The PDK used here is ASAP7 with modified .lib files: the timing, capacitance and power values were changed, while the .lef, .gds and wire RC files are unchanged. All results below are for the modified .lib, and differ from what the original PDK gives.

### config.mk
export PLATFORM = asap7
export DESIGN_NAME = vga_screen_ctrl
export DESIGN_NICKNAME = d
export VERILOG_FILES = /design/src/rtl/vga_pkg.sv /design/src/rtl/vga_timing.sv /design/src/rtl/vga_screen_ctrl.sv
export SDC_FILE = /design/constraint.sdc
export NUM_CORES = 1
export LEC_CHECK = 0
export BUFFER_PORTS_ARGS = -buffer_cell BUFx2_ASAP7_75t_R
export CORE_ASPECT_RATIO = 1.1
export CORE_MARGIN = 2
export CORE_UTILIZATION = 54
export CORNER = TC
export DETAILED_ROUTE_END_ITERATION = 10
export GPL_ROUTABILITY_DRIVEN = 0
export HOLD_SLACK_MARGIN = 5.0
export PLACE_DENSITY = 0.81
export SETUP_SLACK_MARGIN = 15.0
export SYNTH_ARGS = -nofsm -noshare
export SYNTH_HDL_FRONTEND = slang
export SYNTH_SLANG_ARGS = --single-unit
export TC_NLDM_LIB_FILES = /design/modified/asap7sc7p5t_AO_RVT_TT_nldm_211120.lib /design/modified/asap7sc7p5t_INVBUF_RVT_TT_nldm_220122.lib /design/modified/asap7sc7p5t_OA_RVT_TT_nldm_211120.lib /design/modified/asap7sc7p5t_SIMPLE_RVT_TT_nldm_211120.lib /design/modified/asap7sc7p5t_SEQ_RVT_TT_nldm_220123.lib
### constraint.sdc
# times in ps, capacitances in fF
create_clock -name clk -period 310 [get_ports clk]
set_input_delay 15.5 -clock clk [delete_from_list [all_inputs] [get_ports clk]]
set_output_delay 15.5 -clock clk [all_outputs]
set_load 2 [all_outputs]
### src/rtl/vga_pkg.sv
// Shared VGA timing constants, screen encoding and colour types.
// Used by the timing generator and the screen controller.
package vga_pkg;

   localparam int H_VISIBLE    = 640;
   localparam int H_FRONT      = 16;
   localparam int H_SYNC       = 96;
   localparam int H_BACK       = 48;
   localparam int V_VISIBLE    = 480;
   localparam int V_FRONT      = 10;
   localparam int V_SYNC       = 2;
   localparam int V_BACK       = 33;
   localparam int PIX_DIV      = 2;
   localparam int BLINK_FRAMES = 30;
   localparam int COLOR_W      = 4;

   typedef logic [1:0] scr_t;

   localparam scr_t SCR_START = 2'd0;
   localparam scr_t SCR_PLAY  = 2'd1;
   localparam scr_t SCR_OVER  = 2'd2;

   typedef logic [COLOR_W-1:0] color_t;

   typedef struct packed {
      color_t r;
      color_t g;
      color_t b;
   } rgb_t;

endpackage

### src/rtl/vga_timing.sv
// Pixel divider, horizontal/vertical scan counters and raw sync.
// Everything past the divider advances once per pix_tick.
module vga_timing #(
   parameter int H_VISIBLE = vga_pkg::H_VISIBLE,
   parameter int H_FRONT   = vga_pkg::H_FRONT,
   parameter int H_SYNC    = vga_pkg::H_SYNC,
   parameter int H_BACK    = vga_pkg::H_BACK,
   parameter int V_VISIBLE = vga_pkg::V_VISIBLE,
   parameter int V_FRONT   = vga_pkg::V_FRONT,
   parameter int V_SYNC    = vga_pkg::V_SYNC,
   parameter int V_BACK    = vga_pkg::V_BACK,
   parameter int PIX_DIV   = vga_pkg::PIX_DIV
) (
   input  logic       clk,
   input  logic       rst,
   output logic       pix_tick,
   output logic [9:0] x,
   output logic [8:0] y,
   output logic       hsync_raw,
   output logic       vsync_raw,
   output logic       video_on,
   output logic       frame_end
);

   localparam int H_TOTAL = H_VISIBLE + H_FRONT + H_SYNC + H_BACK;
   localparam int V_TOTAL = V_VISIBLE + V_FRONT + V_SYNC + V_BACK;
   localparam int DIV_W   = (PIX_DIV > 1) ? $clog2(PIX_DIV) : 1;

   localparam logic [9:0] H_LAST  = 10'(H_TOTAL - 1);
   localparam logic [9:0] V_LAST  = 10'(V_TOTAL - 1);
   localparam logic [9:0] HS_BEG  = 10'(H_VISIBLE + H_FRONT);
   localparam logic [9:0] HS_END  = 10'(H_VISIBLE + H_FRONT + H_SYNC);
   localparam logic [9:0] VS_BEG  = 10'(V_VISIBLE + V_FRONT);
   localparam logic [9:0] VS_END  = 10'(V_VISIBLE + V_FRONT + V_SYNC);
   localparam logic [9:0] H_VIS_C = 10'(H_VISIBLE);
   localparam logic [9:0] V_VIS_C = 10'(V_VISIBLE);

   logic [DIV_W-1:0] div_q, div_d;
   logic [9:0]       h_q, h_d;
   logic [9:0]       v_q, v_d;

   assign pix_tick = (div_q == DIV_W'(PIX_DIV - 1));

   always_comb begin
      div_d = pix_tick ? '0 : div_q + 1'b1;
      h_d   = h_q;
      v_d   = v_q;
      if (pix_tick) begin
         if (h_q == H_LAST) begin
            h_d = '0;
            v_d = (v_q == V_LAST) ? '0 : v_q + 10'd1;
         end else begin
            h_d = h_q + 10'd1;
         end
      end
   end

   always_ff @(posedge clk) begin
      if (rst) begin
         div_q <= '0;
         h_q   <= '0;
         v_q   <= '0;
      end else begin
         div_q <= div_d;
         h_q   <= h_d;
         v_q   <= v_d;
      end
   end

   assign x         = h_q;
   assign y         = v_q[8:0];
   assign hsync_raw = !(h_q >= HS_BEG && h_q < HS_END);
   assign vsync_raw = !(v_q >= VS_BEG && v_q < VS_END);
   assign video_on  = (h_q < H_VIS_C) && (v_q < V_VIS_C);
   assign frame_end = pix_tick && (h_q == H_LAST) && (v_q == V_LAST);

endmodule

### src/rtl/vga_screen_ctrl.sv
// VGA screen sequencer: start / play / game-over source select,
// frame-aligned screen changes, blink and registered RGB + sync.
module vga_screen_ctrl #(
   parameter int H_VISIBLE    = vga_pkg::H_VISIBLE,
   parameter int H_FRONT      = vga_pkg::H_FRONT,
   parameter int H_SYNC       = vga_pkg::H_SYNC,
   parameter int H_BACK       = vga_pkg::H_BACK,
   parameter int V_VISIBLE    = vga_pkg::V_VISIBLE,
   parameter int V_FRONT      = vga_pkg::V_FRONT,
   parameter int V_SYNC       = vga_pkg::V_SYNC,
   parameter int V_BACK       = vga_pkg::V_BACK,
   parameter int PIX_DIV      = vga_pkg::PIX_DIV,
   parameter int BLINK_FRAMES = vga_pkg::BLINK_FRAMES
) (
   input  logic                       clk,
   input  logic                       rst,
   input  logic                       btn_start,
   input  logic                       game_over,
   input  logic [vga_pkg::COLOR_W-1:0] start_r,
   input  logic [vga_pkg::COLOR_W-1:0] start_g,
   input  logic [vga_pkg::COLOR_W-1:0] start_b,
   input  logic [vga_pkg::COLOR_W-1:0] game_r,
   input  logic [vga_pkg::COLOR_W-1:0] game_g,
   input  logic [vga_pkg::COLOR_W-1:0] game_b,
   output logic [9:0]                 x,
   output logic [8:0]                 y,
   output logic                       pix_tick,
   output logic                       hsync,
   output logic                       vsync,
   output logic [vga_pkg::COLOR_W-1:0] vga_r,
   output logic [vga_pkg::COLOR_W-1:0] vga_g,
   output logic [vga_pkg::COLOR_W-1:0] vga_b,
   output logic [1:0]                 screen
);

   import vga_pkg::*;

   localparam int FC_W = (BLINK_FRAMES > 2) ? $clog2(BLINK_FRAMES) : 1;

   logic hs_raw, vs_raw, video_on, frame_end;

   vga_timing #(
      .H_VISIBLE (H_VISIBLE),
      .H_FRONT   (H_FRONT),
      .H_SYNC    (H_SYNC),
      .H_BACK    (H_BACK),
      .V_VISIBLE (V_VISIBLE),
      .V_FRONT   (V_FRONT),
      .V_SYNC    (V_SYNC),
      .V_BACK    (V_BACK),
      .PIX_DIV   (PIX_DIV)
   ) u_timing (
      .clk       (clk),
      .rst       (rst),
      .pix_tick  (pix_tick),
      .x         (x),
      .y         (y),
      .hsync_raw (hs_raw),
      .vsync_raw (vs_raw),
      .video_on  (video_on),
      .frame_end (frame_end)
   );

   scr_t            screen_q, screen_d, target;
   logic            pending_q, pending_d;
   logic            btn_q, btn_d;
   logic            blink_q, blink_d;
   logic [FC_W-1:0] cnt_q, cnt_d;
   rgb_t            rgb_q, rgb_d, src;
   logic            hs_q, hs_d, vs_q, vs_d;
   logic            btn_rise, req;

   assign btn_rise = btn_start && !btn_q;

   always_comb begin
      target = SCR_START;
      req    = 1'b0;
      case (screen_q)
         SCR_START: begin
            target = SCR_PLAY;
            req    = btn_rise;
         end
         SCR_PLAY: begin
            target = SCR_OVER;
            req    = game_over;
         end
         SCR_OVER: begin
            target = SCR_START;
            req    = btn_rise;
         end
         default: ;
      endcase
   end

   // A request seen in the boundary clk itself still commits there.
   always_comb begin
      btn_d     = btn_start;
      pending_d = pending_q || req;
      screen_d  = screen_q;
      if (frame_end && pending_d) begin
         screen_d  = target;
         pending_d = 1'b0;
      end
      blink_d = blink_q;
      cnt_d   = cnt_q;
      if (frame_end && screen_q == SCR_OVER) begin
         if (cnt_q == FC_W'(BLINK_FRAMES - 1)) begin
            cnt_d   = '0;
            blink_d = !blink_q;
         end else begin
            cnt_d = cnt_q + 1'b1;
         end
      end
      if (screen_d != SCR_OVER) begin
         blink_d = 1'b1;
         cnt_d   = '0;
      end
   end

   always_comb begin
      src = '0;
      case (screen_q)
         SCR_START: src = '{r: start_r, g: start_g, b: start_b};
         SCR_PLAY:  src = '{r: game_r, g: game_g, b: game_b};
         SCR_OVER: begin
            if (blink_q)
               src = '{r: game_r, g: game_g, b: game_b};
         end
         default: ;
      endcase
   end

   always_comb begin
      rgb_d = rgb_q;
      hs_d  = hs_q;
      vs_d  = vs_q;
      if (pix_tick) begin
         rgb_d = video_on ? src : '0;
         hs_d  = hs_raw;
         vs_d  = vs_raw;
      end
   end

   always_ff @(posedge clk) begin
      if (rst) begin
         screen_q  <= SCR_START;
         pending_q <= 1'b0;
         btn_q     <= 1'b0;
         blink_q   <= 1'b1;
         cnt_q     <= '0;
         rgb_q     <= '0;
         hs_q      <= 1'b1;
         vs_q      <= 1'b1;
      end else begin
         screen_q  <= screen_d;
         pending_q <= pending_d;
         btn_q     <= btn_d;
         blink_q   <= blink_d;
         cnt_q     <= cnt_d;
         rgb_q     <= rgb_d;
         hs_q      <= hs_d;
         vs_q      <= vs_d;
      end
   end

   assign vga_r  = rgb_q.r;
   assign vga_g  = rgb_q.g;
   assign vga_b  = rgb_q.b;
   assign hsync  = hs_q;
   assign vsync  = vs_q;
   assign screen = screen_q;

endmodule

### asap7_excerpts/config.mk
# From asap7/config.mk (excerpt)
# The design's config.mk overrides what is set with ?=.
export DONT_USE_CELLS          = *x1p*_ASAP7* *xp*_ASAP7*
export DONT_USE_CELLS          += SDF* ICG*
export PLACE_DENSITY ?= 0.60
export MIN_ROUTING_LAYER       ?= M2
export MIN_CLK_ROUTING_LAYER   ?= M4
export MAX_ROUTING_LAYER       ?= M7
### asap7_excerpts/tech.lef
# From asap7/lef/asap7_tech_1x_201209.lef (excerpt)
LAYER M2
  TYPE ROUTING ;
  DIRECTION HORIZONTAL ;
  WIDTH 0.018 ;
  PITCH 0.045 0.036 ;
END M2
LAYER M3
  TYPE ROUTING ;
  DIRECTION VERTICAL ;
  PITCH 0.036 ;
  WIDTH 0.018 ;
END M3
LAYER M4
  TYPE ROUTING ;
  DIRECTION HORIZONTAL ;
  PITCH 0.048 ;
  WIDTH 0.024 ;
END M4
LAYER M5
  TYPE ROUTING ;
  DIRECTION VERTICAL ;
  PITCH 0.048 ;
  WIDTH 0.024 ;
END M5
LAYER M6
  TYPE ROUTING ;
  DIRECTION HORIZONTAL ;
  PITCH 0.064 ;
  WIDTH 0.032 ;
END M6
LAYER M7
  TYPE ROUTING ;
  DIRECTION VERTICAL ;
  PITCH 0.064 ;
  WIDTH 0.032 ;
  TYPE ROUTING ;
  DIRECTION VERTICAL ;
END M7
# From asap7/lef/asap7sc7p5t_28_R_1x_220121a.lef (excerpt)
SITE asap7sc7p5t
  CLASS CORE ;
  SIZE 0.054 BY 0.270 ;
END asap7sc7p5t
### asap7_excerpts/setRC.tcl
# From asap7/setRC.tcl (excerpt)
# Resistance in kohm and capacitance in fF, per um of wire. Final timing uses extracted values instead.
set_layer_rc -layer M2 -resistance 4.62311E-02 -capacitance 1.84542E-01
set_layer_rc -layer M3 -resistance 3.63251E-02 -capacitance 1.53955E-01
set_layer_rc -layer M4 -resistance 2.03083E-02 -capacitance 1.89434E-01
set_layer_rc -layer M5 -resistance 1.93005E-02 -capacitance 1.71593E-01
set_layer_rc -layer M6 -resistance 1.18619E-02 -capacitance 1.76146E-01
set_layer_rc -layer M7 -resistance 1.25311E-02 -capacitance 1.47030E-01
set_wire_rc -signal -resistance 3.23151E-02 -capacitance 1.73323E-01
set_wire_rc -clock -resistance 5.13971E-02 -capacitance 1.44549E-01
### asap7_excerpts/modified/cells.lib
/* Modified .lib (not the original ASAP7 values) */
/* An excerpt, not the whole library; the values are the modified ones that the flow read. It holds,
   for a selection of cell families, the type with the most total area after synthesis of the first
   run. Some cells of the worst setup path after synthesis of the first run are included. Some of
   that path's arcs have their delay table, with only the index points near the path's slews and
   loads. The other tables are samples, cut to their first index points. All files have the units
   and conditions of the first. Other cells, attributes and tables are omitted. */
/* /design/modified/asap7sc7p5t_AO_RVT_TT_nldm_211120.lib (modified) */
library (asap7sc7p5t_AO_RVT_TT_nldm_211120) {
  delay_model : table_lookup;
  capacitive_load_unit (1,ff);
  leakage_power_unit : "1pW";
  time_unit : "1ps";
  voltage_unit : "1V";
  input_threshold_pct_fall : 50;
  input_threshold_pct_rise : 50;
  nom_voltage : 0.7;
  output_threshold_pct_fall : 50;
  output_threshold_pct_rise : 50;
  slew_lower_threshold_pct_fall : 10;
  slew_lower_threshold_pct_rise : 10;
  slew_upper_threshold_pct_fall : 90;
  slew_upper_threshold_pct_rise : 90;
  lu_table_template (delay_template_7x7_x1) {
    variable_1 : input_net_transition;
    variable_2 : total_output_net_capacitance;
  }
  power_lut_template (power_template_7x7_x1) {
    variable_1 : input_transition_time;
    variable_2 : total_output_net_capacitance;
  }
  cell (AO32x1_ASAP7_75t_R) {
    area : 0.11664;
    leakage_power () {
      value : 104.674;
    }
    pin (Y) {
      direction : output;
      function : "(A1 * A2 * A3) + (B1 * B2)";
      timing () {
        related_pin : "A1";
        timing_sense : positive_unate;
        timing_type : combinational;
        cell_rise (delay_template_7x7_x1) {
          index_1 ("5, 10, 20");
          index_2 ("0.72, 1.44, 2.88");
          values ( \
            "22.1251, 25.7946, 32.2239", \
            "23.4182, 27.1413, 33.5682", \
            "26.4858, 30.1991, 36.6255" \
          );
        }
      }
      internal_power () {
        related_pin : "B2";
        when : "(!A1 * !A2 * !A3 * B1)";
        rise_power (power_template_7x7_x1) {
          index_1 ("5, 10, 20");
          index_2 ("0.72, 1.44, 2.88");
          values ( \
            "0.10787, 0.111782, 0.115813", \
            "0.105219, 0.109087, 0.113219", \
            "0.101153, 0.104041, 0.107096" \
          );
        }
      }
    }
    pin (A1) {
      direction : input;
      capacitance : 0.396895;
    }
    pin (A2) {
      direction : input;
      capacitance : 0.329329;
    }
    pin (A3) {
      direction : input;
      capacitance : 0.367608;
    }
    pin (B1) {
      direction : input;
      capacitance : 0.35001;
    }
    pin (B2) {
      direction : input;
      capacitance : 0.316895;
    }
  }
}
/* /design/modified/asap7sc7p5t_INVBUF_RVT_TT_nldm_220122.lib (modified) */
library (asap7sc7p5t_INVBUF_RVT_TT_nldm_211120) {
  lu_table_template (delay_template_7x7_x1) {
    variable_1 : input_net_transition;
    variable_2 : total_output_net_capacitance;
  }
  power_lut_template (power_template_7x7_x1) {
    variable_1 : input_transition_time;
    variable_2 : total_output_net_capacitance;
  }
  cell (BUFx2_ASAP7_75t_R) {
    area : 0.0729;
    leakage_power () {
      value : 88.6769;
    }
    pin (Y) {
      direction : output;
      function : "A";
      internal_power () {
        related_pin : "A";
        rise_power (power_template_7x7_x1) {
          index_1 ("5, 10");
          index_2 ("1.44, 2.88, 5.76");
          values ( \
            "0.170317, 0.178462, 0.185817", \
            "0.166745, 0.174214, 0.182543" \
          );
        }
      }
    }
    pin (A) {
      direction : input;
      capacitance : 0.443452;
    }
  }
  cell (BUFx3_ASAP7_75t_R) {
    area : 0.08748;
    pin (Y) {
      direction : output;
      function : "A";
      timing () {
        related_pin : "A";
        timing_sense : positive_unate;
        timing_type : combinational;
        cell_rise (delay_template_7x7_x1) {
          index_1 ("5, 10, 20");
          index_2 ("1.44, 2.88");
          values ( \
            "12.2687, 14.1944", \
            "13.6864, 15.6025", \
            "16.3194, 18.2165" \
          );
        }
      }
    }
    pin (A) {
      direction : input;
      capacitance : 0.52256;
    }
  }
  cell (BUFx6f_ASAP7_75t_R) {
    area : 0.1458;
    pin (Y) {
      direction : output;
      function : "A";
      timing () {
        related_pin : "A";
        timing_sense : positive_unate;
        timing_type : combinational;
        cell_fall (delay_template_7x7_x1) {
          index_1 ("10, 20, 40");
          index_2 ("2.88, 5.76");
          values ( \
            "14.1486, 15.949", \
            "17.0083, 18.7831", \
            "21.819, 23.6818" \
          );
        }
      }
    }
    pin (A) {
      direction : input;
      capacitance : 0.998382;
    }
  }
  cell (INVx1_ASAP7_75t_R) {
    area : 0.04374;
    leakage_power () {
      value : 50.1356;
    }
    pin (Y) {
      direction : output;
      function : "!A";
      timing () {
        related_pin : "A";
        timing_sense : negative_unate;
        timing_type : combinational;
        cell_rise (delay_template_7x7_x1) {
          index_1 ("5, 10");
          index_2 ("0.72, 1.44");
          values ( \
            "4.76593, 6.79046", \
            "6.00256, 8.01497" \
          );
        }
      }
    }
    pin (A) {
      direction : input;
      capacitance : 0.539337;
    }
  }
}
/* /design/modified/asap7sc7p5t_OA_RVT_TT_nldm_211120.lib (modified) */
library (asap7sc7p5t_OA_RVT_TT_nldm_211120) {
  lu_table_template (delay_template_7x7_x1) {
    variable_1 : input_net_transition;
    variable_2 : total_output_net_capacitance;
  }
  cell (OAI21x1_ASAP7_75t_R) {
    area : 0.11664;
    leakage_power () {
      value : 71.4434;
    }
    pin (Y) {
      direction : output;
      function : "(!A1 * !A2) + (!B)";
      timing () {
        related_pin : "A2";
        timing_sense : negative_unate;
        timing_type : combinational;
        cell_rise (delay_template_7x7_x1) {
          index_1 ("5, 10");
          index_2 ("0.72, 1.44");
          values ( \
            "11.882, 15.1435", \
            "13.4445, 16.7151" \
          );
        }
      }
    }
    pin (A1) {
      direction : input;
      capacitance : 0.800928;
    }
    pin (A2) {
      direction : input;
      capacitance : 0.685798;
    }
    pin (B) {
      direction : input;
      capacitance : 0.900497;
    }
  }
}
/* /design/modified/asap7sc7p5t_SIMPLE_RVT_TT_nldm_211120.lib (modified) */
library (asap7sc7p5t_SIMPLE_RVT_TT_nldm_211120) {
  lu_table_template (delay_template_7x7_x1) {
    variable_1 : input_net_transition;
    variable_2 : total_output_net_capacitance;
  }
  cell (AND3x1_ASAP7_75t_R) {
    area : 0.08748;
    leakage_power () {
      value : 59.4484;
    }
    pin (Y) {
      direction : output;
      function : "(A * B * C)";
    }
    pin (A) {
      direction : input;
      capacitance : 0.454111;
    }
    pin (B) {
      direction : input;
      capacitance : 0.425822;
    }
    pin (C) {
      direction : input;
      capacitance : 0.425263;
    }
  }
  cell (AND4x1_ASAP7_75t_R) {
    area : 0.10206;
    pin (Y) {
      direction : output;
      function : "(A * B * C * D)";
      timing () {
        related_pin : "C";
        timing_sense : positive_unate;
        timing_type : combinational;
        cell_rise (delay_template_7x7_x1) {
          index_1 ("10, 20");
          index_2 ("0.72, 1.44");
          values ( \
            "18.6924, 21.2648", \
            "19.8232, 22.3941" \
          );
        }
      }
    }
    pin (A) {
      direction : input;
      capacitance : 0.457857;
    }
    pin (B) {
      direction : input;
      capacitance : 0.425441;
    }
    pin (C) {
      direction : input;
      capacitance : 0.422964;
    }
    pin (D) {
      direction : input;
      capacitance : 0.43719;
    }
  }
  cell (NAND2x1_ASAP7_75t_R) {
    area : 0.08748;
    leakage_power () {
      value : 68.4266;
    }
    pin (Y) {
      direction : output;
      function : "(!A) + (!B)";
      timing () {
        related_pin : "A";
        timing_sense : negative_unate;
        timing_type : combinational;
        cell_rise (delay_template_7x7_x1) {
          index_1 ("5, 10");
          index_2 ("0.72, 1.44");
          values ( \
            "6.74512, 8.67185", \
            "7.86013, 9.8501" \
          );
        }
      }
    }
    pin (A) {
      direction : input;
      capacitance : 0.802048;
    }
    pin (B) {
      direction : input;
      capacitance : 0.802168;
    }
  }
  cell (NOR2x1_ASAP7_75t_R) {
    area : 0.08748;
    leakage_power () {
      value : 85.3453;
    }
    pin (Y) {
      direction : output;
      function : "(!A * !B)";
      timing () {
        related_pin : "A";
        timing_sense : negative_unate;
        timing_type : combinational;
        cell_rise (delay_template_7x7_x1) {
          index_1 ("5, 10");
          index_2 ("0.72, 1.44");
          values ( \
            "6.7422, 8.78036", \
            "7.83449, 9.88874" \
          );
        }
      }
    }
    pin (A) {
      direction : input;
      capacitance : 0.991346;
    }
    pin (B) {
      direction : input;
      capacitance : 1.00701;
    }
  }
  cell (OR3x1_ASAP7_75t_R) {
    area : 0.08748;
    leakage_power () {
      value : 102.738;
    }
    pin (Y) {
      direction : output;
      function : "(A) + (B) + (C)";
    }
    pin (A) {
      direction : input;
      capacitance : 0.467292;
    }
    pin (B) {
      direction : input;
      capacitance : 0.436919;
    }
    pin (C) {
      direction : input;
      capacitance : 0.437145;
    }
  }
  cell (OR5x1_ASAP7_75t_R) {
    area : 0.11664;
    pin (Y) {
      direction : output;
      function : "(A) + (B) + (C) + (D) + (E)";
      timing () {
        related_pin : "C";
        timing_sense : positive_unate;
        timing_type : combinational;
        cell_fall (delay_template_7x7_x1) {
          index_1 ("5, 10, 20");
          index_2 ("0.72, 1.44, 2.88, 5.76");
          values ( \
            "28.8333, 31.8753, 36.7322, 44.6872", \
            "29.5682, 32.5984, 37.4695, 45.4234", \
            "30.9284, 33.9682, 38.8444, 46.7892" \
          );
        }
      }
    }
    pin (A) {
      direction : input;
      capacitance : 0.408162;
    }
    pin (B) {
      direction : input;
      capacitance : 0.371037;
    }
    pin (C) {
      direction : input;
      capacitance : 0.369725;
    }
    pin (D) {
      direction : input;
      capacitance : 0.370222;
    }
    pin (E) {
      direction : input;
      capacitance : 0.399696;
    }
  }
  cell (XNOR2x2_ASAP7_75t_R) {
    area : 0.16038;
    leakage_power () {
      value : 184.499;
    }
    pin (Y) {
      direction : output;
      function : "(A * B) + (!A * !B)";
      timing () {
        related_pin : "A";
        timing_sense : positive_unate;
        timing_type : combinational;
        when : "B";
        cell_rise (delay_template_7x7_x1) {
          index_1 ("5, 10");
          index_2 ("1.44, 2.88, 5.76");
          values ( \
            "18.0987, 21.1532, 26.3985", \
            "19.053, 22.107, 27.3535" \
          );
        }
      }
    }
    pin (A) {
      direction : input;
      capacitance : 0.700312;
    }
    pin (B) {
      direction : input;
      capacitance : 0.677051;
    }
  }
}
/* /design/modified/asap7sc7p5t_SEQ_RVT_TT_nldm_220123.lib (modified) */
library (asap7sc7p5t_SEQ_RVT_TT_nldm_220123) {
  lu_table_template (delay_template_7x7) {
    variable_1 : input_net_transition;
    variable_2 : total_output_net_capacitance;
  }
  power_lut_template (passive_power_template_7x1) {
    variable_1 : input_transition_time;
  }
  cell (DFFHQNx1_ASAP7_75t_R) {
    area : 0.2916;
    leakage_power () {
      value : 117.166;
    }
    pin (QN) {
      direction : output;
      function : "IQN";
      timing () {
        related_pin : "CLK";
        timing_sense : non_unate;
        timing_type : rising_edge;
        cell_fall (delay_template_7x7) {
          index_1 ("5, 10");
          index_2 ("0.72, 1.44");
          values ( \
            "39.041, 43.541", \
            "40.5364, 45.0352" \
          );
        }
      }
    }
    pin (CLK) {
      direction : input;
      capacitance : 0.365547;
      internal_power () {
        when : "(!D * !QN)";
        fall_power (passive_power_template_7x1) {
          index_1 ("5, 10, 20");
          values ( \
            "0.533668, 0.530477, 0.524991" \
          );
        }
      }
    }
    pin (D) {
      direction : input;
      capacitance : 0.430293;
    }
    ff (IQN,IQNN) {
      clocked_on : "CLK";
      next_state : "!D";
    }
  }
}
Results with the modified .lib:
-- Yosys cells after proc, flatten, opt, wreduce, memory -nomap -nowiden
Cells that the tools add are included.
- input bits: 28
- memories: 0
- memory bits (writable): 0
- bits in latches: 0
- ROM bits: 0
- flip-flop bits (word level): 45
- bitwise logic cells: 0
- magnitude comparators: 6
- add/sub/neg operators: 4
- shifts and indexed selects: 0
- equality and inequality tests: 6
- div/mod/pow operators: 0
- muxes and demuxes: 9
- multipliers: 0
- reductions and logical operators: 20
- operators with widths (cell ; number):
    one-hot mux 12 bit (3 select lines) ; 1
    2-to-1 mux 12 bit ; 2
    adder 10 x 1 -> 10 bit, second input constant ; 2
    == test 10 bit, second input constant ; 2
    < comparator 10 bit, second input constant ; 2
    < comparator 10 x 9 -> 1 bit, second input constant ; 2
    2-to-1 mux 10 bit ; 2
    >= comparator 10 bit, second input constant ; 1
    >= comparator 10 x 9 -> 1 bit, second input constant ; 1
    logical AND 1 bit ; 8
    OR reduction 2 bit ; 4
    adder 5 x 1 -> 5 bit, second input constant ; 1
    == test 5 bit, second input constant ; 1
    2-to-1 mux 5 bit ; 1
    zero test 1 bit ; 4
    one-hot mux 2 bit (2 select lines) ; 1
    AND reduction 2 bit ; 2
    == test 2 x 1 -> 1 bit, second input constant ; 1
    == test 2 bit, second input constant ; 1
    zero test 2 bit ; 1
    2-to-1 mux 2 bit ; 1
    inequality test 2 bit, second input constant ; 1
    one-hot mux 1 bit (2 select lines) ; 1
    adder 1 bit, second input constant ; 1
    logical OR 1 bit ; 1

-- Logic depth before layout (Yosys ltp)
Gate-level depths: netlist of the first run.
- depth in word-level cells: 8
- gate-level depth with buffers: 9
- depth with buffers taken out: 5

-- By module
From an unflattened synthesis of the first run, not the netlist that was laid out.
- cell total of the unflattened synthesis: 328
- area, all modules: 39.803 sq um
- by module, submodules not included (module ; area each (sq um) ; cells an instance ; sequential area each (sq um) ; instances):
    vga_screen_ctrl ; 21.170 ; 173 ; 6.998 ; 1
    vga_timing ; 18.633 ; 155 ; 6.124 ; 1

-- Least setup slack after synthesis of the first run
OpenSTA, ideal clock, no wires.
- kind: reg2reg
- start: reg u_timing.div_q, in the netlist u_timing.pix_tick
- end: reg u_timing.v_q[9]
- required time: 300.6 ps
- cell stages (with the launch flop): 10
- arrival time: 224.2 ps
- setup time: 9.4 ps
- buffers on the path: 4
- slack: 76.4 ps
- cell sequence: DFFHQNx1 > BUFx6f > OR5x1 > BUFx6f > OR5x1 > OR5x1 > BUFx6f > OAI21x1 > AND4x1 > BUFx3
- cells in the longest elaborated chain, start to end: 1
- RTL lines (what ; line ; source):
    from (decl) ; vga_timing.sv:38 ; logic [DIV_W-1:0] div_q, div_d;
    from (signal assigned) ; vga_timing.sv:64 ; div_q <= div_d;
    AND reduction 2 bit (no source line) ; n/a ;
    to (signal assigned) ; vga_timing.sv:66 ; v_q <= v_d;
    to (decl) ; vga_timing.sv:40 ; logic [9:0] v_q, v_d;
Every way passes these cells.
A chain may end at the register's enable or synchronous reset.

-- Worst setup path after layout of the first run
- start: reg u_timing.h_q[3], in the netlist u_timing.x[3]
- end: reg cnt_q[3]
- cells in the longest elaborated chain, start to end: 7
- elaborated cells between the ends (all ways): 8
- those cells by class: 2 x eq/ne; 1 x mux; 5 x reduce/logical
- RTL lines (what ; line ; source):
    from (decl) ; vga_timing.sv:39 ; logic [9:0] h_q, h_d;
    from (signal assigned) ; vga_timing.sv:61 ; h_q <= '0;
    from (signal assigned) ; vga_timing.sv:65 ; h_q <= h_d;
    == test 10 bit * ; vga_timing.sv:75 ; assign frame_end = pix_tick && (h_q == H_LAST) && (v_q == V_LAST);
    logical AND 1 bit * (2 in a row) ; vga_timing.sv:75 ;
    logical AND 1 bit ; vga_screen_ctrl.sv:100 ; if (frame_end && pending_d) begin
    2-to-1 mux 2 bit ; vga_screen_ctrl.sv:100 ;
    inequality test 2 bit ; vga_screen_ctrl.sv:114 ; if (screen_d != SCR_OVER) begin
    OR reduction 2 bit (no source line) ; n/a ;
    to (signal assigned) ; vga_screen_ctrl.sv:159 ; cnt_q <= cnt_d;
    to (decl) ; vga_screen_ctrl.sv:68 ; logic [FC_W-1:0] cnt_q, cnt_d;
Mark *: on every way between the ends. The rest lies on a longest branch, timed or not.

-- The excerpt's cells in the synthesized netlist of the first run
- instances and area (cell ; number ; total area (sq um)):
    DFFHQNx1 ; 45 ; 13.122
    AO32x1 ; 25 ; 2.916
    BUFx2 ; 34 ; 2.479
    INVx1 ; 46 ; 2.012
    OR3x1 ; 20 ; 1.750
    OAI21x1 ; 12 ; 1.400
    AND3x1 ; 14 ; 1.225
    XNOR2x2 ; 7 ; 1.123
    NAND2x1 ; 11 ; 0.962
    BUFx6f ; 6 ; 0.875
    AND4x1 ; 6 ; 0.612
    OR5x1 ; 5 ; 0.583
    NOR2x1 ; 4 ; 0.350
    BUFx3 ; 2 ; 0.175
    other types (12) ; 48 ; 4.928
    total ; 285 ; 34.511

-- Slew, load and delay along the worst setup path after synthesis of the first run
OpenSTA, ideal clock, no wires.
- kind: reg2reg
- clock arrival at the launching flip-flop: 0.0 ps
- arc by arc (cell ; pins ; edge in and out ; slew at the input (ps) ; fanout ; load capacitance (fF) ; arc delay (ps)):
    DFFHQNx1 ; CLK to QN ; rise to fall ; 0.0 ; 1 ; 1.00 ; 39.3
    BUFx6f ; A to Y ; fall to fall ; 18.2 ; 9 ; 4.40 ; 17.4
    OR5x1 ; A to Y ; fall to fall ; 7.8 ; 1 ; 1.00 ; 26.1
    BUFx6f ; A to Y ; fall to fall ; 12.3 ; 8 ; 3.63 ; 15.3
    OR5x1 ; C to Y ; fall to fall ; 7.1 ; 4 ; 2.15 ; 34.6
    OR5x1 ; D to Y ; fall to fall ; 17.8 ; 1 ; 1.00 ; 32.9
    BUFx6f ; A to Y ; fall to fall ; 12.3 ; 10 ; 5.51 ; 16.5
    OAI21x1 ; A2 to Y ; fall to rise ; 8.8 ; 1 ; 0.42 ; 11.7
    AND4x1 ; C to Y ; rise to rise ; 15.7 ; 1 ; 0.52 ; 18.6
    BUFx3 ; A to Y ; rise to rise ; 8.0 ; 1 ; 0.43 ; 11.8
- arrival time: 224.2 ps
- required time: 300.6 ps
- slack: 76.4 ps

Results with the modified .lib:
==> summary.log, run 1 <==
INFO  run_status     outcome=completed
INFO  synth          synth-seq-area-share=38.0%
INFO  global_route   grt_total_ovfl=0
INFO  cts            clock_tree.htree_level_count=2
INFO  cts            tritoncts_num_sinks=45
INFO  cts            cts_inserted_buffers=5
INFO  floorplanning  dieArea=144um^2
INFO  critical_path  path_class=register to register
INFO  hold_path      hold_start=game_r[3]
INFO  cts            cts_tree=done
INFO  route          wirelength=723um
INFO  power          p_switching=0.0000598W
INFO  power          p_int=0.000201W
INFO  global_route   wire_length_of_the_first_global_routing_pass=1140um
INFO  floorplanning  initial_utilization=56.4%
INFO  cts            cts.reportedPaths.clkPinSlew=27ps
INFO  critical_path  path_max_fanout=13
INFO  synth          synth-seq-cells=45
INFO  cts            cts_post_setup_buffers_inserted=0
INFO  synth          synth.avg_cell_area=0.121um^2
INFO  critical_path  r2r.worst_path.cells=5
INFO  route          detail_route.drc_violations=0
INFO  global_route   global_route.usage.total=5.96%
INFO  critical_path  critical_path.endpoint_type=register
INFO  synth          post_synth_inst_count=285
INFO  final_layout   fin_nets=354
INFO  power          seq_power_share=63.3%
INFO  floorplanning  top_level_ports=64
INFO  power          switching_share=22.9%
INFO  power          cellLeakagePower=23.9nW
INFO  cts            cts_root_buffer=BUFx2
INFO  timing         slew_headroom=59.1%
INFO  critical_path  critical_path_required=339ps
INFO  power          final_power=0.000261W
INFO  final_layout   post-route-util=63.4%
INFO  synth          ys_top_cells_by_area=DFFHQNx1, AO32x1, BUFx2, INVx1, OR3x1
INFO  route          vias_per_cell=6.77
INFO  route          vias=2614
INFO  critical_path  ff2ff_setup_slack=54ps
INFO  global_route   pin_count_of_the_biggest_net_entering_global_routing=36
INFO  route          m4_wirelength=63um
INFO  hold_path      hold_path_sink=vga_r[3]
INFO  critical_path  regToRegStartpoint=u_timing.x[3]
INFO  timing         final_hold_viol_count=0
INFO  timing         timing.fmax=3910MHz
INFO  timing         finalHoldWorstSlack=9.11ps
INFO  job            max-cap-violations=0
INFO  synth          syn_nets=313
INFO  floorplanning  chipHeight=12.4um
INFO  timing         post_route_clock_period_utilization=82.5%
INFO  hold_path      worst_hold_path_type=input port to register
INFO  route          drtAntennaViolNets=0
INFO  critical_path  endpoint_of_the_lowest_slack_register_to_register_path=cnt_q[3]
INFO  critical_path  arrival=285ps
INFO  cts            max-clock-path-buffers=2
INFO  hold_path      worst_hold_path.num_cells=3
INFO  floorplanning  fp.dieW=11.6um
INFO  route          detail_route.wl_per_cell=1.87um
INFO  final_layout   diodes=0
INFO  synth          synth_top_area_share=38.0%
INFO  place          hpwlAfterDp=554um
INFO  route          wl_m2=250um
INFO  timing         rsz0062_at_grt=no
INFO  synth          yosysWarnings=1
INFO  floorplanning  fp-row-count=30
INFO  synth          synth_area=34.5um^2
INFO  timing         final_setup_fails=0
INFO  power          power-per-cell-area=6720mW/mm^2
INFO  route          drtIter0Drc=74
INFO  final_layout   layout-area-overhead-vs-synth=12.4%
INFO  timing         setup_tns=0ps
INFO  timing         worst-slew-pin-transition=131ps
INFO  power          pwr-share-comb=12.1%
INFO  timing         fin_worst_skew=4.01ps
INFO  route          drtPass1Iterations=4
INFO  timing         finalCriticalPeriod=256ps
INFO  synth          ys_types=26
INFO  cts            worst_skew_pair.late_latency=41ps
INFO  global_route   grt_pass1_vias=2378
INFO  floorplanning  core_region_area=61.2um^2
INFO  place          numPortBuffers=63
INFO  final_layout   post_route_cells_drive_above_1_share=35.6%
INFO  power          power.clock.fraction=24.6%
INFO  route          wl_m3=351um
INFO  critical_path  critical_path.startpoint_type=register
INFO  route          top_layer=M5
INFO  synth          synth_largest_area_cell=DFFHQNx1
INFO  timing         slew_violations=0
INFO  power          ir_worst_vdd=1.52mV
registers in the layout, indices dropped and copies added, names as in the netlist:
name / cells
u_timing.v_q: 10
vga_b: 4
pending_q: 1
screen: 2
hsync: 1
vga_r: 4
u_timing.x: 10
vsync: 1
vga_g: 4
cnt_q: 5
u_timing.pix_tick: 1
btn_q: 1
blink_q: 1
cells in the final DEF, fill, tap and decap left out, types with 2 or more instances in the layout:
cell type | Yosys | layout
AND2x2 | 11 | 11
OR3x1 | 20 | 20
OR5x1 | 5 | 5
OA21x2 | 4 | 4
OR2x2 | 8 | 8
AO21x1 | 4 | 4
NOR2x1 | 4 | 4
DFFHQNx1 | 45 | 45
AND3x1 | 14 | 14
NAND2x1 | 11 | 11
BUFx2 | 34 | 79
AND4x1 | 6 | 6
BUFx3 | 2 | 2
AO32x1 | 25 | 25
XNOR2x2 | 7 | 7
OR4x1 | 8 | 8
OAI21x1 | 12 | 12
AOI21x1 | 6 | 6
INVx1 | 46 | 46
AND5x1 | 2 | 2
cells by family after synthesis:
family	after synthesis	share of synthesized area [%]
simple gates	89	23.7
buf+inv	88	16.1
compound gates	55	18.5
flops	45	38.0
xor+xnor	8	3.72
metal layers:
metal | global-route usage [%] | vias up
M4 | 2.70 | 59
M2 | 11.8 | 1345
M5 | 2.44 | 0
M6 | 0 | 0
M1 | - | 1042
M7 | 0 | -
M3 | 12.2 | 168
layout make-up:
class / count / area [um^2]
multi-input combinational: 152 / 15.8
sequential: 45 / 13.1
clock buffer: 5 / 0.365
fill: 333 / 22.4
inverter: 46 / 2.01
tap: 60 / 1.75
timing repair buffer: 76 / 5.57
clock inverter: 2 / 0.131
cell usage after synthesis:
library cell   n
OR4x1          8
OAI21x1       12
NAND2x1       11
INVx1         46
XOR2x2         1
NOR2x1         4
OR3x1         20
AND2x2        11
AOI221x1       1
DFFHQNx1      45
AND4x1         6
AOI21x1        6
AO221x1        1
BUFx2         34
AO32x1        25
XNOR2x2        7
OA21x2         4
BUFx6f         6
OR5x1          5
OR2x2          8
AO21x2         1
AND5x1         2
AND3x1        14
AO21x1         4
BUFx3          2
OA33x2         1
power groups by stage:
stage	Clock [W]	Sequential, W	Combinational, W
after global placement	0	0.000172	0.0000291
after floorplan	0	0.000172	0.0000217
after CTS	0.0000647	0.000165	0.0000303
final	0.0000641	0.000165	0.0000315
after detailed placement	0	0.000172	0.0000293
after global routing	0.0000704	0.000165	0.0000332
through the flow:
step,setup WS [ps],instance area [um^2],cells
3_3_place_gp,61.3,37.5,368
6_report,54.2,38.8,386
5_1_grt,46.5,38.8,386
3_5_place_dp,55.2,37.5,368
2_1_floorplan,76.4,34.5,285
4_1_cts,55.5,38.3,379
worst max path at each step:
stage                       from              end  cells after the start
2_1_floorplan  u_timing.pix_tick  u_timing.v_q[9]                      9
3_3_place_gp       u_timing.x[3]         cnt_q[3]                      5
3_5_place_dp       u_timing.x[3]         cnt_q[3]                      5
4_1_cts            u_timing.x[3]         cnt_q[3]                      5
5_1_grt            u_timing.x[3]         cnt_q[4]                      5
6_report           u_timing.x[3]         cnt_q[3]                      5
worst max-delay path: stages (launching register included):
cell and delay (ps):
DFFHQNx1 54, OR5x1 45, OR5x1 52, OR5x1 51, OR4x1 29, AOI21x1 11
what timing repair did:
action | in CTS | in global routing
hold buffers | 4 | 7
endpoints found under the setup margin | 0 | 0
gates resized for setup | 0 | 0
hold endpoints to repair | 3 | 7
No activity file was read; power rests on OpenSTA's default activity.
==> run 2: changes to the inputs <==
Settings changed: CORE_UTILIZATION 54 to 49, PLACE_DENSITY 0.81 to 0.78.
Clock period 310 ps to 210 ps, I/O delays scaled along.
Results with the modified .lib:
==> summary.log, run 2 (same netlist as run 1, synthesis figures left out) <==
INFO  job            max-cap-violations=0
INFO  cts            cts_inserted_buffers=5
INFO  cts            max-clock-path-buffers=2
INFO  final_layout   fin_nets=409
INFO  route          vias_per_cell=6.59
INFO  cts            cts_root_buffer=BUFx2
INFO  route          vias=2939
INFO  place          hpwlAfterDp=574um
INFO  cts            cts.reportedPaths.clkPinSlew=33ps
INFO  global_route   pin_count_of_the_biggest_net_entering_global_routing=20
INFO  floorplanning  fp.dieW=12.0um
INFO  global_route   wire_length_of_the_first_global_routing_pass=1260um
INFO  final_layout   most-common-layout-cells=BUFx2, INVx1, DFFHQNx1, BUFx3, AO32x1
INFO  floorplanning  core_region_area=68.6um^2
INFO  place          numPortBuffers=63
INFO  timing         post-route-worst-setup-slack=-10.2ps
INFO  global_route   grt_total_ovfl=0
INFO  hold_path      worst_hold_path_type=input port to register
INFO  final_layout   layout-area-overhead-vs-synth=27.8%
INFO  route          drtAntennaViolNets=0
INFO  place          placed_cells_incl_taps=396
INFO  final_layout   final_common_cell=BUFx2
INFO  route          wirelength=831um
INFO  final_layout   post-route-cell-area=44.1um^2
INFO  timing         worst-slew-pin-transition=68.2ps
INFO  run_status     violated_checks=negative setup slack
INFO  critical_path  path_max_fanout=9
INFO  run_status     outcome=finished, violations left
INFO  critical_path  cell_mode_on_critical_path=OR5x1
INFO  critical_path  worst_path_largest_cell_delay=49ps
INFO  floorplanning  initial_utilization=50.3%
INFO  power          cellLeakagePower=30.4nW
INFO  critical_path  critical_path.endpoint_type=register
INFO  floorplanning  fp-row-count=32
INFO  place          post_placement_cell_area=39.7um^2
INFO  global_route   global_route.usage.total=6.11%
INFO  timing         setup_tns=-61.7ps
INFO  critical_path  critical-path-slowest-cell=DFFHQNx1
INFO  timing         slew_headroom=78.7%
INFO  cts            cts_tree=done
INFO  global_route   grt_pass1_vias=2719
INFO  timing         post_route_clock_period_utilization=105%
INFO  floorplanning  dieArea=154um^2
INFO  timing         final_setup_fails=11
INFO  critical_path  critical_path_required=252ps
INFO  critical_path  path_class=register to register
INFO  timing         slew_violations=0
INFO  timing         final_hold_viol_count=0
INFO  cts            clock_tree.htree_level_count=2
INFO  critical_path  arrival=262ps
INFO  power          final_power=0.000439W
INFO  timing         fin_worst_skew=5.35ps
INFO  critical_path  critical_path.startpoint_type=register
INFO  power          power-per-cell-area=9950mW/mm^2
INFO  route          detail_route.wl_per_cell=1.86um
INFO  timing         rsz0062_at_grt=yes
INFO  hold_path      worst_hold_path.num_cells=4
INFO  critical_path  cp_cell_sequence=OR5x1 > OR5x1 > OR5x2 > BUFx3 > OR3x1 > AND4x1
INFO  final_layout   post_route_cells_drive_above_1_share=44.8%
INFO  timing         finalHoldWorstSlack=6.13ps
INFO  final_layout   diodes=0
INFO  cts            worst_skew_pair.late_latency=43ps
INFO  timing         timing.fmax=4540MHz
INFO  timing         finalCriticalPeriod=220ps
INFO  route          drtIter0Drc=78
INFO  power          ir_worst_vdd=2.94mV
INFO  critical_path  r2r.worst_path.cells=6
INFO  route          drtPass1Iterations=4
INFO  cts            tritoncts_num_sinks=45
INFO  floorplanning  chipHeight=12.8um
INFO  final_layout   layout.cells.non_filler=446
INFO  floorplanning  top_level_ports=64
INFO  route          detail_route.drc_violations=0
[run 2: layout make-up]
type	count	area (um^2)
inverters	46	2.03
flip-flops and latches	45	13.1
well taps	64	1.87
repair buffers	128	9.99
fillers	373	24.5
clock inverters	2	0.204
clock buffers	6	0.685
multi-input cells	155	16.2
[run 2: worst max-delay path, delay by kind of cell, from the launching register on]
| kind | cells | cell delay (ps) |
|---|---|---|
| buffers and inverters | 1 | 19 |
| AND/OR/NAND/NOR | 5 | 150 |
| flip-flops | 1 | 49 |
[run 2: layer usage]
metal / track usage (%) / routed length [um] / vias to the layer above
M2: 10.8 / 260 / 1511
M4: 2.49 / 77 / 62
M6: 0 / 0 / 0
M1: - / - / 1163
M7: 0 / 0 / -
M5: 2.53 / 53 / 2
M3: 13.7 / 439 / 201
[run 2: what timing repair did]
item / 4_1_cts / 5_1_grt
setup buffers: 7 / 4
endpoints found under the hold margin: 16 / 3
endpoints found under the setup margin: 15 / 31
hold buffers: 25 / 3
pin swaps: 8 / 2
gates resized for setup: 1 / 2
gates cloned: 2 / 1
[run 2: metrics by stage]
stage | util [%] | worst slack, ps
finish | 64.3 | -10.2
global route | 64.3 | -12.2
CTS | 63.1 | -5.84
detailed placement | 57.9 | -12.2
global placement | 57.9 | -8.30
floorplan | - | -23.5
[run 2: final timing paths]
path | from | end | slack, ps
max | u_timing.x[1] | u_timing.v_q[9] | -10
min | rst | screen[1] | 6
min reg2reg | hsync | hsync | 55
max reg2reg | u_timing.x[1] | u_timing.v_q[9] | -10
[run 2: power breakdown]
group / internal, W / switching, W / total (W)
registers: 0.000241 / 0.00000172 / 0.000243
clock network: 0.0000623 / 0.0000787 / 0.000141
logic: 0.0000333 / 0.0000221 / 0.0000554
